--- src/rtl/rover_drive_ctrl.sv ---
// rover_drive_ctrl
// Converts the navigation FSM state code into left/right wheel drive
// signals for an H-bridge. Direction reversals always go through a
// ramp-down to zero duty, a fixed brake dwell, then a ramp-up in the new
// direction, so the motors are never driven against their own momentum.
//
// Ports:
//   clk    in   system clock
//   reset  in   synchronous, active-high reset
//   state  in   [2:0] navigation state code from the upstream FSM
//   pwm_l  out  left wheel PWM
//   pwm_r  out  right wheel PWM
//   dir_l  out  left direction (1 = forward, 0 = reverse)
//   dir_r  out  right direction (1 = forward, 0 = reverse)
//   brake  out  H-bridge brake enable
//   busy   out  drive not yet settled at its target
module rover_drive_ctrl #(
    parameter int PWM_BITS     = 8,
    parameter int MAX_DUTY     = 240,
    parameter int HALF_DUTY    = 120,
    parameter int TURN_DUTY    = 96,
    parameter int RAMP_STEP    = 16,
    parameter int RAMP_DIV     = 4,
    parameter int BRAKE_CYCLES = 8
) (
    input  logic       clk,
    input  logic       reset,
    input  logic [2:0] state,
    output logic       pwm_l,
    output logic       pwm_r,
    output logic       dir_l,
    output logic       dir_r,
    output logic       brake,
    output logic       busy
);

    localparam int DIV_W = (RAMP_DIV > 1) ? $clog2(RAMP_DIV) : 1;
    localparam int BRK_W = (BRAKE_CYCLES > 1) ? $clog2(BRAKE_CYCLES) : 1;
    localparam logic [DIV_W-1:0]    DIV_LAST = DIV_W'(RAMP_DIV - 1);
    localparam logic [BRK_W-1:0]    BRK_LOAD = BRK_W'(BRAKE_CYCLES - 1);
    localparam logic [PWM_BITS-1:0] STEP     = PWM_BITS'(RAMP_STEP);

    typedef enum logic [1:0] {
        RUN     = 2'd0,
        RAMP_DN = 2'd1,
        BRAKE   = 2'd2
    } fsm_t;

    // Target duty for a navigation code; STOP and HOLD request zero.
    function automatic logic [PWM_BITS-1:0] tgt_duty(input logic [2:0] code);
        case (code)
            3'b001:  return PWM_BITS'(MAX_DUTY);
            3'b010:  return PWM_BITS'(HALF_DUTY);
            3'b011:  return PWM_BITS'(TURN_DUTY);
            3'b100:  return PWM_BITS'(TURN_DUTY);
            3'b101:  return PWM_BITS'(HALF_DUTY);
            3'b110:  return PWM_BITS'(TURN_DUTY);
            default: return '0;
        endcase
    endfunction

    // Target directions as {dont_care, dir_l, dir_r}.
    function automatic logic [2:0] tgt_dirs(input logic [2:0] code);
        case (code)
            3'b001:  return 3'b011;
            3'b010:  return 3'b011;
            3'b011:  return 3'b001;
            3'b100:  return 3'b010;
            3'b101:  return 3'b000;
            3'b110:  return 3'b000;
            default: return 3'b111;
        endcase
    endfunction

    // One ramp step toward target; lands exactly on target when closer
    // than one step, so it can neither overshoot nor wrap.
    function automatic logic [PWM_BITS-1:0] ramp_toward(input logic [PWM_BITS-1:0] cur,
                                                        input logic [PWM_BITS-1:0] tgt);
        if (cur < tgt) begin
            return ((tgt - cur) < STEP) ? tgt : cur + STEP;
        end else if (cur > tgt) begin
            return ((cur - tgt) < STEP) ? tgt : cur - STEP;
        end
        return cur;
    endfunction

    // Decrement by one step, saturating at zero.
    function automatic logic [PWM_BITS-1:0] sat_dec(input logic [PWM_BITS-1:0] cur);
        return (cur < STEP) ? '0 : cur - STEP;
    endfunction

    logic [2:0]          state_q;
    fsm_t                fsm;
    logic [PWM_BITS-1:0] duty;
    logic [BRK_W-1:0]    brk_cnt;
    logic [DIV_W-1:0]    div_cnt;
    logic [PWM_BITS-1:0] pwm_cnt;

    logic [2:0]          cur_dirs;
    logic [PWM_BITS-1:0] cur_duty;
    logic                dir_match;
    logic                tick;

    fsm_t                nxt_fsm;
    logic [PWM_BITS-1:0] nxt_duty;
    logic                nxt_dir_l;
    logic                nxt_dir_r;
    logic [BRK_W-1:0]    nxt_brk;
    logic [DIV_W-1:0]    nxt_div;
    logic [PWM_BITS-1:0] nxt_pwm;
    logic                nxt_pwm_on;
    logic                nxt_brake;
    logic                nxt_busy;

    assign cur_dirs  = tgt_dirs(state_q);
    assign cur_duty  = tgt_duty(state_q);
    assign dir_match = cur_dirs[2] || ((cur_dirs[1] == dir_l) && (cur_dirs[0] == dir_r));
    assign tick      = (div_cnt == DIV_LAST);

    always_comb begin
        nxt_fsm   = fsm;
        nxt_duty  = duty;
        nxt_dir_l = dir_l;
        nxt_dir_r = dir_r;
        nxt_brk   = brk_cnt;
        case (fsm)
            RUN: begin
                if (!dir_match) begin
                    nxt_fsm = RAMP_DN;
                end else if (tick) begin
                    nxt_duty = ramp_toward(duty, cur_duty);
                end
            end
            RAMP_DN: begin
                // Runs to zero regardless of what the target does meanwhile.
                if (duty == '0) begin
                    nxt_fsm = BRAKE;
                    nxt_brk = BRK_LOAD;
                end else if (tick) begin
                    nxt_duty = sat_dec(duty);
                end
            end
            BRAKE: begin
                if (brk_cnt == '0) begin
                    if (!cur_dirs[2]) begin
                        nxt_dir_l = cur_dirs[1];
                        nxt_dir_r = cur_dirs[0];
                    end
                    nxt_fsm = RUN;
                end else begin
                    nxt_brk = brk_cnt - 1'b1;
                end
            end
            default: nxt_fsm = RUN;
        endcase

        nxt_div = tick ? '0 : div_cnt + 1'b1;
        nxt_pwm = pwm_cnt + 1'b1;

        // Outputs are registered from next-state values so they line up
        // with the internal state they describe, without an extra cycle.
        nxt_pwm_on = (nxt_pwm < nxt_duty) && (nxt_fsm != BRAKE);
        nxt_brake  = (nxt_fsm == BRAKE) ||
                     ((nxt_fsm == RUN) && (nxt_duty == '0) && (state == 3'b111));
        nxt_busy   = (nxt_fsm != RUN) || (nxt_duty != tgt_duty(state));
    end

    always_ff @(posedge clk) begin
        if (reset) begin
            state_q <= 3'b000;
            fsm     <= RUN;
            duty    <= '0;
            brk_cnt <= '0;
            div_cnt <= '0;
            pwm_cnt <= '0;
            dir_l   <= 1'b1;
            dir_r   <= 1'b1;
            pwm_l   <= 1'b0;
            pwm_r   <= 1'b0;
            brake   <= 1'b0;
            busy    <= 1'b0;
        end else begin
            state_q <= state;
            fsm     <= nxt_fsm;
            duty    <= nxt_duty;
            brk_cnt <= nxt_brk;
            div_cnt <= nxt_div;
            pwm_cnt <= nxt_pwm;
            dir_l   <= nxt_dir_l;
            dir_r   <= nxt_dir_r;
            pwm_l   <= nxt_pwm_on;
            pwm_r   <= nxt_pwm_on;
            brake   <= nxt_brake;
            busy    <= nxt_busy;
        end
    end

endmodule

--- config.mk ---
export PLATFORM = ihp-sg13g2
export DESIGN_NAME = rover_drive_ctrl
export DESIGN_NICKNAME = d
export VERILOG_FILES = /design/src/rtl/rover_drive_ctrl.sv
export SDC_FILE = /design/constraint.sdc
export NUM_CORES = 1
export LEC_CHECK = 0
export ABC_AREA = 0
export BUFFER_PORTS_ARGS = -buffer_cell sg13g2_buf_2
export CORE_AREA = 25 25 128 131
export DETAILED_ROUTE_END_ITERATION = 8
export DIE_AREA = 0 0 153 156
export HOLD_SLACK_MARGIN = 0.02
export PLACE_DENSITY = 0.65
export SYNTH_ARGS = -nofsm -noshare
export SYNTH_HDL_FRONTEND = slang
export SYNTH_SLANG_ARGS = --single-unit
--- constraint.sdc ---
create_clock -name clk -period 3.38 [get_ports clk]
set_input_delay 0.845 -clock clk [delete_from_list [all_inputs] [get_ports clk]]
set_output_delay 0.845 -clock clk [all_outputs]
set_load 0.01 [all_outputs]
==> results of run 1 <==
==> worst max-delay path, stage by stage (launching register included) <==
cell and delay, ns:
dfrbpq_1 0.25, buf_1 0.19, or2_1 0.14, a21o_1 0.12, nand3_1 0.13, a221oi_1 0.40, nand3b_1 0.16, a221oi_1 0.25
or3_1 0.17, nand3_1 0.14, buf_1 0.18, mux2_1 0.15, a221oi_1 0.15, a21o_1 0.13, a21oi_1 0.06
==> state kept, by name, indices dropped and copies added (netlist names) <==
name,flops
brk_cnt,3
pwm_r,1
fsm,2
duty,8
dir_r,1
brake,1
state_q,3
pwm_cnt,8
busy,1
div_cnt,2
dir_l,1
==> kinds of logic (layout without fill, tap and decap cells) <==
family          count (synthesis)  after routing  synth area share (%)
buf+inv                        56             66                  9.75
other cells                     1             31                 0.140
compound gates                111            111                  22.7
mux                             3              3                  1.44
xor+xnor                       11             11                  3.09
simple gates                  192            192                  33.5
flops                          31             31                  29.4
==> per-stage QoR <==
| stage | cell area, um2 | setup slack [ns] | utilization [%] | hold slack (ns) |
|---|---|---|---|---|
| after floorplan | 5390 | 1.39 | - | 0.257 |
| after CTS | 5410 | 0.638 | 51.8 | 0.293 |
| after detailed placement | 5270 | 0.666 | 50.5 | 0.282 |
| after global placement | 5270 | 0.719 | 50.5 | 0.278 |
| final | 5410 | 0.620 | 51.8 | 0.288 |
| after global routing | 5410 | 0.340 | 51.8 | 0.322 |
==> area by class of cell <==
type	count	share of cell area [%]
tie	31	4.16
inverter	20	2.01
multi-input combinational	317	58.1
clock inverter	1	0.101
timing repair buffer	36	5.17
clock buffer	9	2.42
sequential	31	28.1
==> placed cells by master, fill, tap and decap left out, types with 13 or more instances in the layout <==
cell type,n
o21ai_1,48
and2_1,15
nand2_1,30
inv_1,21
tiehi,31
buf_1,26
nor2_1,48
nor3_1,14
a21o_1,20
a21oi_1,20
nor2b_1,13
or2_1,13
dfrbpq_1,31
a221oi_1,14
==> worst max path at each step <==
| stage | from | to | slack, ns |
|---|---|---|---|
| finish | state_q[2]$_SDFF_PP0_ | busy$_SDFF_PP0_ | 0.62 |
| global route | state_q[2]$_SDFF_PP0_ | busy$_SDFF_PP0_ | 0.34 |
| CTS | state_q[2]$_SDFF_PP0_ | busy$_SDFF_PP0_ | 0.64 |
| detailed placement | state_q[2]$_SDFF_PP0_ | busy$_SDFF_PP0_ | 0.67 |
| global placement | state_q[2]$_SDFF_PP0_ | busy$_SDFF_PP0_ | 0.72 |
| floorplan | state_q[2]$_SDFF_PP0_ | pwm_r$_SDFF_PP0_ | 1.39 |
==> routing by layer <==
layer	GRT usage, %	vias up	wire, um
Metal3	8.47	99	4060
Metal4	0.116	0	501
Metal5	0	-	0
Metal2	16.4	1286	5490
Metal1	-	1469	-
==> power breakdown <==
group / internal [uW] / switching, uW / total, uW
clock network: 98.0 / 87.9 / 186
registers: 525 / 14.8 / 540
logic: 77.7 / 121 / 199
total: 701 / 224 / 925
==> reports/results.tsv, run 1 <==
metric	value	unit
status	completed	
total_leakage_power	0.326	uW
criticalPathCategory	reg -> reg	
peakVddDrop	2.51	mV
r2r_slack	0.62	ns
num_rows	27	
post-route-drc-count	0	
clockBufferDepth	2	
cts.sinks	31	
die_y	156	um
htree_num_levels	3	
hpwl	7940	um
seq_area_frac_synth	29.4	%
synth_area_leaders	dfrbpq_1 (29%), o21ai_1 (8.4%), nor2_1 (6.7%)	
boundaryPins	11	
hold_class	reg -> reg	
min_period_over_period	81.7	%
tns	0	ns
grt_antenna_before_repair	0	
drtIter0Drc	249	
die_w	153	um
p_total	925	uW
reg2reg_depth	14	
fillCellCount	646	
ctsResizeCount	0	
drv_fanout	0	
grt_pass1_vias	2661	
area_growth	4.60	%
root_buffer	buf_4	
cts_setup_buffers	0	
crit_fanout	8	
core	0.0104	mm2
synth_cell_types	38	
max_cap_viol_count	0	
clkTransAtPathRegs	0.04	ns
dp_cells	435	
ys_top_cells_by_count	nor2_1 (48), o21ai_1 (48), dfrbpq_1 (31)	
required	3.48	ns
grt_overflow	0	
grt_pass1_wl	16300	um
finalSetupViolations	0	
cts_made_buffers	9	
initial_core_util	49.6	%
synth_cells	405	
routed-via-count	2854	
taps	0	
wl_per_cell	22.6	um
hold-path-endpoint	div_cnt[0]$_SDFF_PP0_	
rsz0062_at_grt	false	
worstSetupEndpointType	flop	
synth.cell_area	0.00517	mm2
cts_hold_buf	0	
dieArea	0.0239	mm2
multi_input_area	0.00314	mm2
grt_max_degree	9	
hold_path_depth	1	
place_congestion	0.468	
final_layout_size_suffix_gt1_share	6.29	%
fmax	0.362	GHz
drtPass1Iterations	5	
finalHoldViolations	0	
avgSynthCellArea	12.8	um2
final_max_slew_viol_count	0	
fin_skew	0.00464	ns
cts_tree	done	
diodes	0	
ant_nets	0	
cp-start-kind	flop	
netlist.area_leader.share	29.4	%
fin_nets	451	
clock_latency	0.23	ns
wirelength	10100	um
power_density	171	mW/mm2
portBuffers	10	
layoutNonFillerInstCount	445	
synthFlopType	dfrbpq_1	
relSlewSlack	82.4	%
yosysTopAreaCell	dfrbpq_1	
r2r_end	busy$_SDFF_PP0_	
min_from	div_cnt[0]$_SDFF_PP0_	
finalCriticalPeriod	2.76	ns
timing.rr.start	state_q[2]$_SDFF_PP0_	
cp.arrival	2.86	ns
viasPerCell	6.41	
ys_warn_count	1	
seq_area	0.00152	mm2
max_slew.worst_pin.slew	0.442	ns
ys_seq_elements	31	
grtUsageTotal	5.98	%
(Power assumes the default switching activity.)
==> inputs of run 2 (changes only) <==
==> config.mk (replaced) <==
export PLATFORM = ihp-sg13g2
export DESIGN_NAME = rover_drive_ctrl
export DESIGN_NICKNAME = d
export VERILOG_FILES = /design/src/rtl/rover_drive_ctrl.sv
export SDC_FILE = /design/constraint.sdc
export NUM_CORES = 1
export LEC_CHECK = 0
export ABC_AREA = 1
export BUFFER_PORTS_ARGS = -buffer_cell sg13g2_buf_2
export CORE_AREA = 25 25 116 119
export DETAILED_ROUTE_END_ITERATION = 8
export DIE_AREA = 0 0 141 144
export HOLD_SLACK_MARGIN = 0.02
export PLACE_DENSITY = 0.69
export SYNTH_ARGS = -nofsm -noshare
export SYNTH_HDL_FRONTEND = slang
export SYNTH_SLANG_ARGS = --single-unit
==> constraint.sdc (replaced) <==
create_clock -name clk -period 2.3 [get_ports clk]
set_input_delay 0.575 -clock clk [delete_from_list [all_inputs] [get_ports clk]]
set_output_delay 0.575 -clock clk [all_outputs]
set_load 0.01 [all_outputs]
==> run 2 against run 1 <==
Net effect:
- hold slack worse by 0.018 ns
- synthesized cell count is 21% lower
- combinational power grew 32%
- die area is 15% lower
- critical endpoint unchanged
- via count shrank 28%
- largest power group unchanged
- non-clock buffer count is 18 lower
- clock power up 46%
- power grew 42%
==> reports/results.tsv, run 2 <==
metric	value	unit
drv_fanout	0	
hold_class	reg -> reg	
p_sw	307	uW
final_max_slew_viol_count	0	
swShare	23.3	%
max_slew.worst_pin.slew	0.293	ns
rsz0062_at_grt	true	
grtUsageTotal	5.11	%
status	completed	
total_leakage_power	0.242	uW
largestRegisters	duty (8), pwm_cnt (8)	
portBuffers	10	
cp_slowest_cell	dfrbpq_2	
cts_made_buffers	9	
ys_top_cells_by_count	nand2_1 (58), nor2_1 (46), inv_1 (39)	
final_layout_size_suffix_gt1_share	15.2	%
finalCriticalPeriod	2.09	ns
power_density	292	mW/mm2
num_rows	24	
htree_num_levels	3	
relSlewSlack	88.3	%
yosysTopAreaCell	dfrbpq_1	
p_int	1010	uW
seq_area_frac_synth	37.8	%
final_cell_mix	nand2_1 (57), nor2_1 (45), inv_1 (40)	
dieArea	0.0203	mm2
die_w	141	um
cts.sinks	31	
cp-start-kind	flop	
clock_latency	0.21	ns
synth_cell_types	30	
fillCellCount	501	
worstSetupEndpointType	flop	
initial_core_util	49.0	%
dpl-instance-area	0.00431	mm2
cp.arrival	2.18	ns
crit_chain	inv_4 > nand3_1 > buf_4 > nand2_1 > nand2_1 > nand3_1 > nor3_2 > nand2_2 > nand2_1 > nand2_2 > nand2_2 > nand2_2 > nand2_2 > nand3_1 > nand2_2 > nand2_2 > nand2_2 > nand4_1 > nor4_1 > a21oi_1	
die_y	144	um
criticalPathCategory	reg -> reg	
layoutNonFillerInstCount	374	
ys_seq_elements	31	
utilization	54.9	%
synth_area_leaders	dfrbpq_1 (38%), nand2_1 (10%), nor2_1 (8.3%)	
avgSynthCellArea	12.5	um2
grt_pass1_vias	2083	
fin_skew	0.00418	ns
synth_cells	320	
netlist.area_leader.share	37.8	%
grt_pass1_wl	11800	um
clkTransAtPathRegs	0.04	ns
crit_top_cell	nand2_2	
crit_fanout	5	
peakVddDrop	5.76	mV
finalSetupViolations	0	
max_cap_viol_count	0	
hpwl	5760	um
diodes	0	
comb_power_share	19.9	%
ys_warn_count	1	
finalHoldViolations	0	
pwr-share-clk	20.6	%
place_congestion	0.511	
grt_max_degree	9	
drtIter0Drc	86	
fin_nets	380	
dp_cells	360	
layout_commonest_cell	nand2_1	
hold_slack	0.270	ns
root_buffer	buf_4	
synthFlopType	dfrbpq_1	
area_growth	12.1	%
cpPeakStageDelay	0.23	ns
min_period_over_period	90.9	%
routed-via-count	2054	
stdcell_area	0.00450	mm2
wl_per_cell	18.6	um
pwr-share-seq	59.5	%
tns	0	ns
cts_tree	done	
required	2.39	ns
core	0.00819	mm2
taps	0	
yosysMostFrequentCell	nand2_1	
grt_overflow	0	
wirelength	6960	um
fmax	0.478	GHz
post-route-drc-count	0	
grt_antenna_before_repair	0	
viasPerCell	5.49	
ant_nets	0	
synth.cell_area	0.00401	mm2
clockBufferDepth	2	
boundaryPins	11	
drtPass1Iterations	4	
run 2: cell count changes in the layout (fill, tap and decap cells not counted), sizes merged, moves of 5 or more:
cell / before / now
a21o: 20 / 2
a221oi: 14 / 1
and2: 15 / 3
and3: 6 / 1
buf: 45 / 27
inv: 21 / 45
nand2: 30 / 76
nand2b: 14 / 5
nand3: 12 / 21
nor3: 15 / 9
o21ai: 48 / 11
or2: 13 / 0
run 2: metrics by stage:
step	setup WS, ns	total power [uW]
global placement	0.172	1040
finish	0.210	1310
global route	-0.00250	1390
detailed placement	0.111	1050
CTS	0.0967	1320
floorplan	0.437	986
run 2: final cells by class:
cell class                 instances  area [um2]  area share [%]
clock buffer                       9         131            2.90
clock inverter                     1        5.44           0.121
inverter                          44         256            5.69
multi-input combinational        240        2200            49.0
sequential                        31        1520            33.8
tie                               31         225            5.00
timing repair buffer              18         156            3.47
run 2: final timing paths:
check / start / endpoint / slack, ns / cells past startpoint
setup / recovery: state_q[1]$_SDFF_PP0_ / busy$_SDFF_PP0_ / 0.21 / 20
hold / removal: div_cnt[0]$_SDFF_PP0_ / div_cnt[0]$_SDFF_PP0_ / 0.27 / 1
hold reg to reg: div_cnt[0]$_SDFF_PP0_ / div_cnt[0]$_SDFF_PP0_ / 0.27 / 1
setup reg to reg: state_q[1]$_SDFF_PP0_ / busy$_SDFF_PP0_ / 0.21 / 20
run 2: kinds of logic after synthesis:
family / Yosys count / synth area share, %
AOI/OAI and AO/OA: 41 / 10.3
buffers and inverters: 48 / 7.28
other: 1 / 0.181
DFF: 31 / 37.8
and+or+nand+nor: 181 / 37.9
xor gates and xnor gates: 18 / 6.51
run 2: layer usage:
layer	track usage [%]	vias to the layer above	wire, um	share of wire (%)
Metal1	-	1120	-	-
Metal3	7.95	65	2910	42
Metal5	0	-	24	0.34
Metal2	12.7	866	3630	52
Metal4	0.244	3	396	5.7
run 2: power groups by stage:
stage / Clock (uW) / Combinational, uW / Sequential (uW)
3_3_place_gp: 0 / 253 / 788
3_5_place_dp: 0 / 257 / 789
5_1_grt: 310 / 295 / 784
2_1_floorplan: 0 / 201 / 785
4_1_cts: 283 / 258 / 781
6_report: 271 / 262 / 782
run 2: repair_timing:
item,4_1_cts,5_1_grt
hold buffers,0,0
endpoints found under the setup margin,0,3
resized for setup,0,4
setup buffers,0,4
run 2: worst max-delay path, delay by kind of cell, from the launching register on:
| family | cells | cell delay, ns |
|---|---|---|
| simple gates | 17 | 1.51 |
| flops | 1 | 0.23 |
| buf+inv | 2 | 0.14 |
| compound gates | 1 | 0.09 |
==> inputs of run 3 (changes only) <==
--- a/config.mk
+++ b/config.mk
@@ -6,12 +6,12 @@
 export NUM_CORES = 1
 export LEC_CHECK = 0
 export ABC_AREA = 1
-export BUFFER_PORTS_ARGS = -buffer_cell sg13g2_buf_2
 export CORE_AREA = 25 25 116 119
 export DETAILED_ROUTE_END_ITERATION = 8
 export DIE_AREA = 0 0 141 144
+export DONT_BUFFER_PORTS = 1
 export HOLD_SLACK_MARGIN = 0.02
-export PLACE_DENSITY = 0.69
+export PLACE_DENSITY = 0.68
 export SYNTH_ARGS = -nofsm -noshare
 export SYNTH_HDL_FRONTEND = slang
 export SYNTH_SLANG_ARGS = --single-unit
==> run 3 against run 2 <==
Net effect:
- sequential cell count unchanged
- utilization down 0.49 points
- register-to-register slack worse by 0.05 ns
- largest cell class unchanged
- largest power group unchanged
==> reports/results.tsv, run 3 (synthesis results as in run 2) <==
metric	value	unit
status	completed	
hold_class	reg -> reg	
die_w	141	um
ant_nets	0	
fillCellCount	493	
dp_cells	348	
wl_metal3	2950	um
clkTransAtPathRegs	0.04	ns
total_leakage_power	0.244	uW
drtPass1Iterations	4	
r2r_slack	0.16	ns
routed-wl-metal4	323	um
grt_pass1_vias	1983	
initial_core_util	49.0	%
final_cell_mix	nand2_1 (58), nor2_1 (44), inv_1 (39)	
cp.arrival	2.23	ns
worstSetupEndpointType	flop	
final_layout_size_suffix_gt1_share	13.8	%
fin_skew	0.00521	ns
taps	0	
area_growth	11.1	%
grtUsageTotal	4.77	%
routed-via-count	1998	
place_congestion	0.495	
crit_top_cell	nand2_2	
p_total	1310	uW
max_cap_viol_count	0	
wirelength	6800	um
diodes	0	
layoutNonFillerInstCount	369	
power_density	293	mW/mm2
max_slew.worst_pin.slew	0.271	ns
layout_commonest_cell	nand2_1	
fmax	0.467	GHz
relSlewSlack	89.2	%
finalHoldViolations	0	
htree_num_levels	3	
crit_chain	nand2_2 > nand2_2 > inv_2 > nor2_2 > xnor2_1 > nor2_2 > nand2_1 > and2_1 > nor2b_1 > nand2_2 > nand2_2 > nand3_1 > nand2_2 > nand2_2 > nand2_2 > nand4_1 > buf_2 > nor4_2 > a21oi_1	
criticalPathCategory	reg -> reg	
root_buffer	buf_4	
wl_metal2	3520	um
drv_fanout	0	
viasPerCell	5.41	
fin_nets	375	
final_max_slew_viol_count	0	
portBuffers	0	
wl_per_cell	18.4	um
finalCriticalPeriod	2.14	ns
finalSetupViolations	0	
cts_tree	done	
largestRegisters	duty (8), pwm_cnt (8)	
grt_pass1_wl	11000	um
cts_made_buffers	9	
hpwl	5360	um
clockBufferDepth	2	
clock_latency	0.22	ns
cp-start-kind	flop	
crit_fanout	5	
core	0.00819	mm2
min_period_over_period	93.1	%
grt_overflow	0	
cts.sinks	31	
grt_antenna_before_repair	0	
boundaryPins	11	
post-route-drc-count	0	
dieArea	0.0203	mm2
cts_hold_buf	0	
num_rows	24	
die_y	144	um
cpPeakStageDelay	0.23	ns
cp_slowest_cell	dfrbpq_2	
grt_max_degree	29	
required	2.39	ns
peakVddDrop	4.48	mV
drtIter0Drc	106	
## run 3: cell types whose count changed in the layout (fill, tap and decap cells not counted), sizes merged
| cell | previous run | this run |
|---|---|---|
| buf | 27 | 22 |
## run 3: final timing paths
kind | startpoint | to | cells past startpoint
min | div_cnt[0]$_SDFF_PP0_ | div_cnt[0]$_SDFF_PP0_ | 1
min reg2reg | div_cnt[0]$_SDFF_PP0_ | div_cnt[0]$_SDFF_PP0_ | 1
max | state_q[1]$_SDFF_PP0_ | busy$_SDFF_PP0_ | 19
max reg2reg | state_q[1]$_SDFF_PP0_ | busy$_SDFF_PP0_ | 19
## run 3: worst max-delay path, delay by kind of cell, from the launching register on
kind / cells / cell delay (ns)
simple gates: 15 / 1.29
flops: 1 / 0.23
xor+xnor: 1 / 0.23
buf+inv: 2 / 0.16
compound gates: 1 / 0.09
## run 3: metal layers
layer / GRT usage, % / part of all wire [%] / vias to the layer above
Metal5: 0 / 0 / -
Metal4: 0.155 / 4.8 / 0
Metal3: 7.90 / 43 / 52
Metal2: 11.4 / 52 / 844
Metal1: - / - / 1102
## run 3: stage by stage
step	hold slack, ns	setup slack [ns]	TNS (ns)	utilization, %	area [um2]
after floorplan	0.244	0.437	0	-	4230
after global placement	0.258	0.0731	0	51.4	4210
after detailed placement	0.264	0.0685	0	51.4	4210
after CTS	0.274	0.0292	0	53.1	4350
after global routing	0.285	-0.0319	-0.0613	54.5	4460
final	0.267	0.159	0	54.5	4460
## run 3: where the power goes
part / internal [uW] / switching, uW
clock network: 144 / 122
registers: 766 / 19.4
logic: 96.9 / 158
total: 1010 / 300
## run 3: timing repair
| item | in CTS | in global routing |
|---|---|---|
| setup buffers | 0 | 11 |
| resized for setup | 0 | 8 |
| setup endpoints to repair | 0 | 3 |
## run 3: area by class of cell
type / instances / area, um2 / share of cell area (%)
inverter: 44 / 258 / 5.78
timing repair buffer: 13 / 96.2 / 2.16
multi-input combinational: 240 / 2220 / 49.8
clock buffer: 9 / 131 / 2.93
tie: 31 / 225 / 5.05
clock inverter: 1 / 5.44 / 0.122
sequential: 31 / 1520 / 34.2
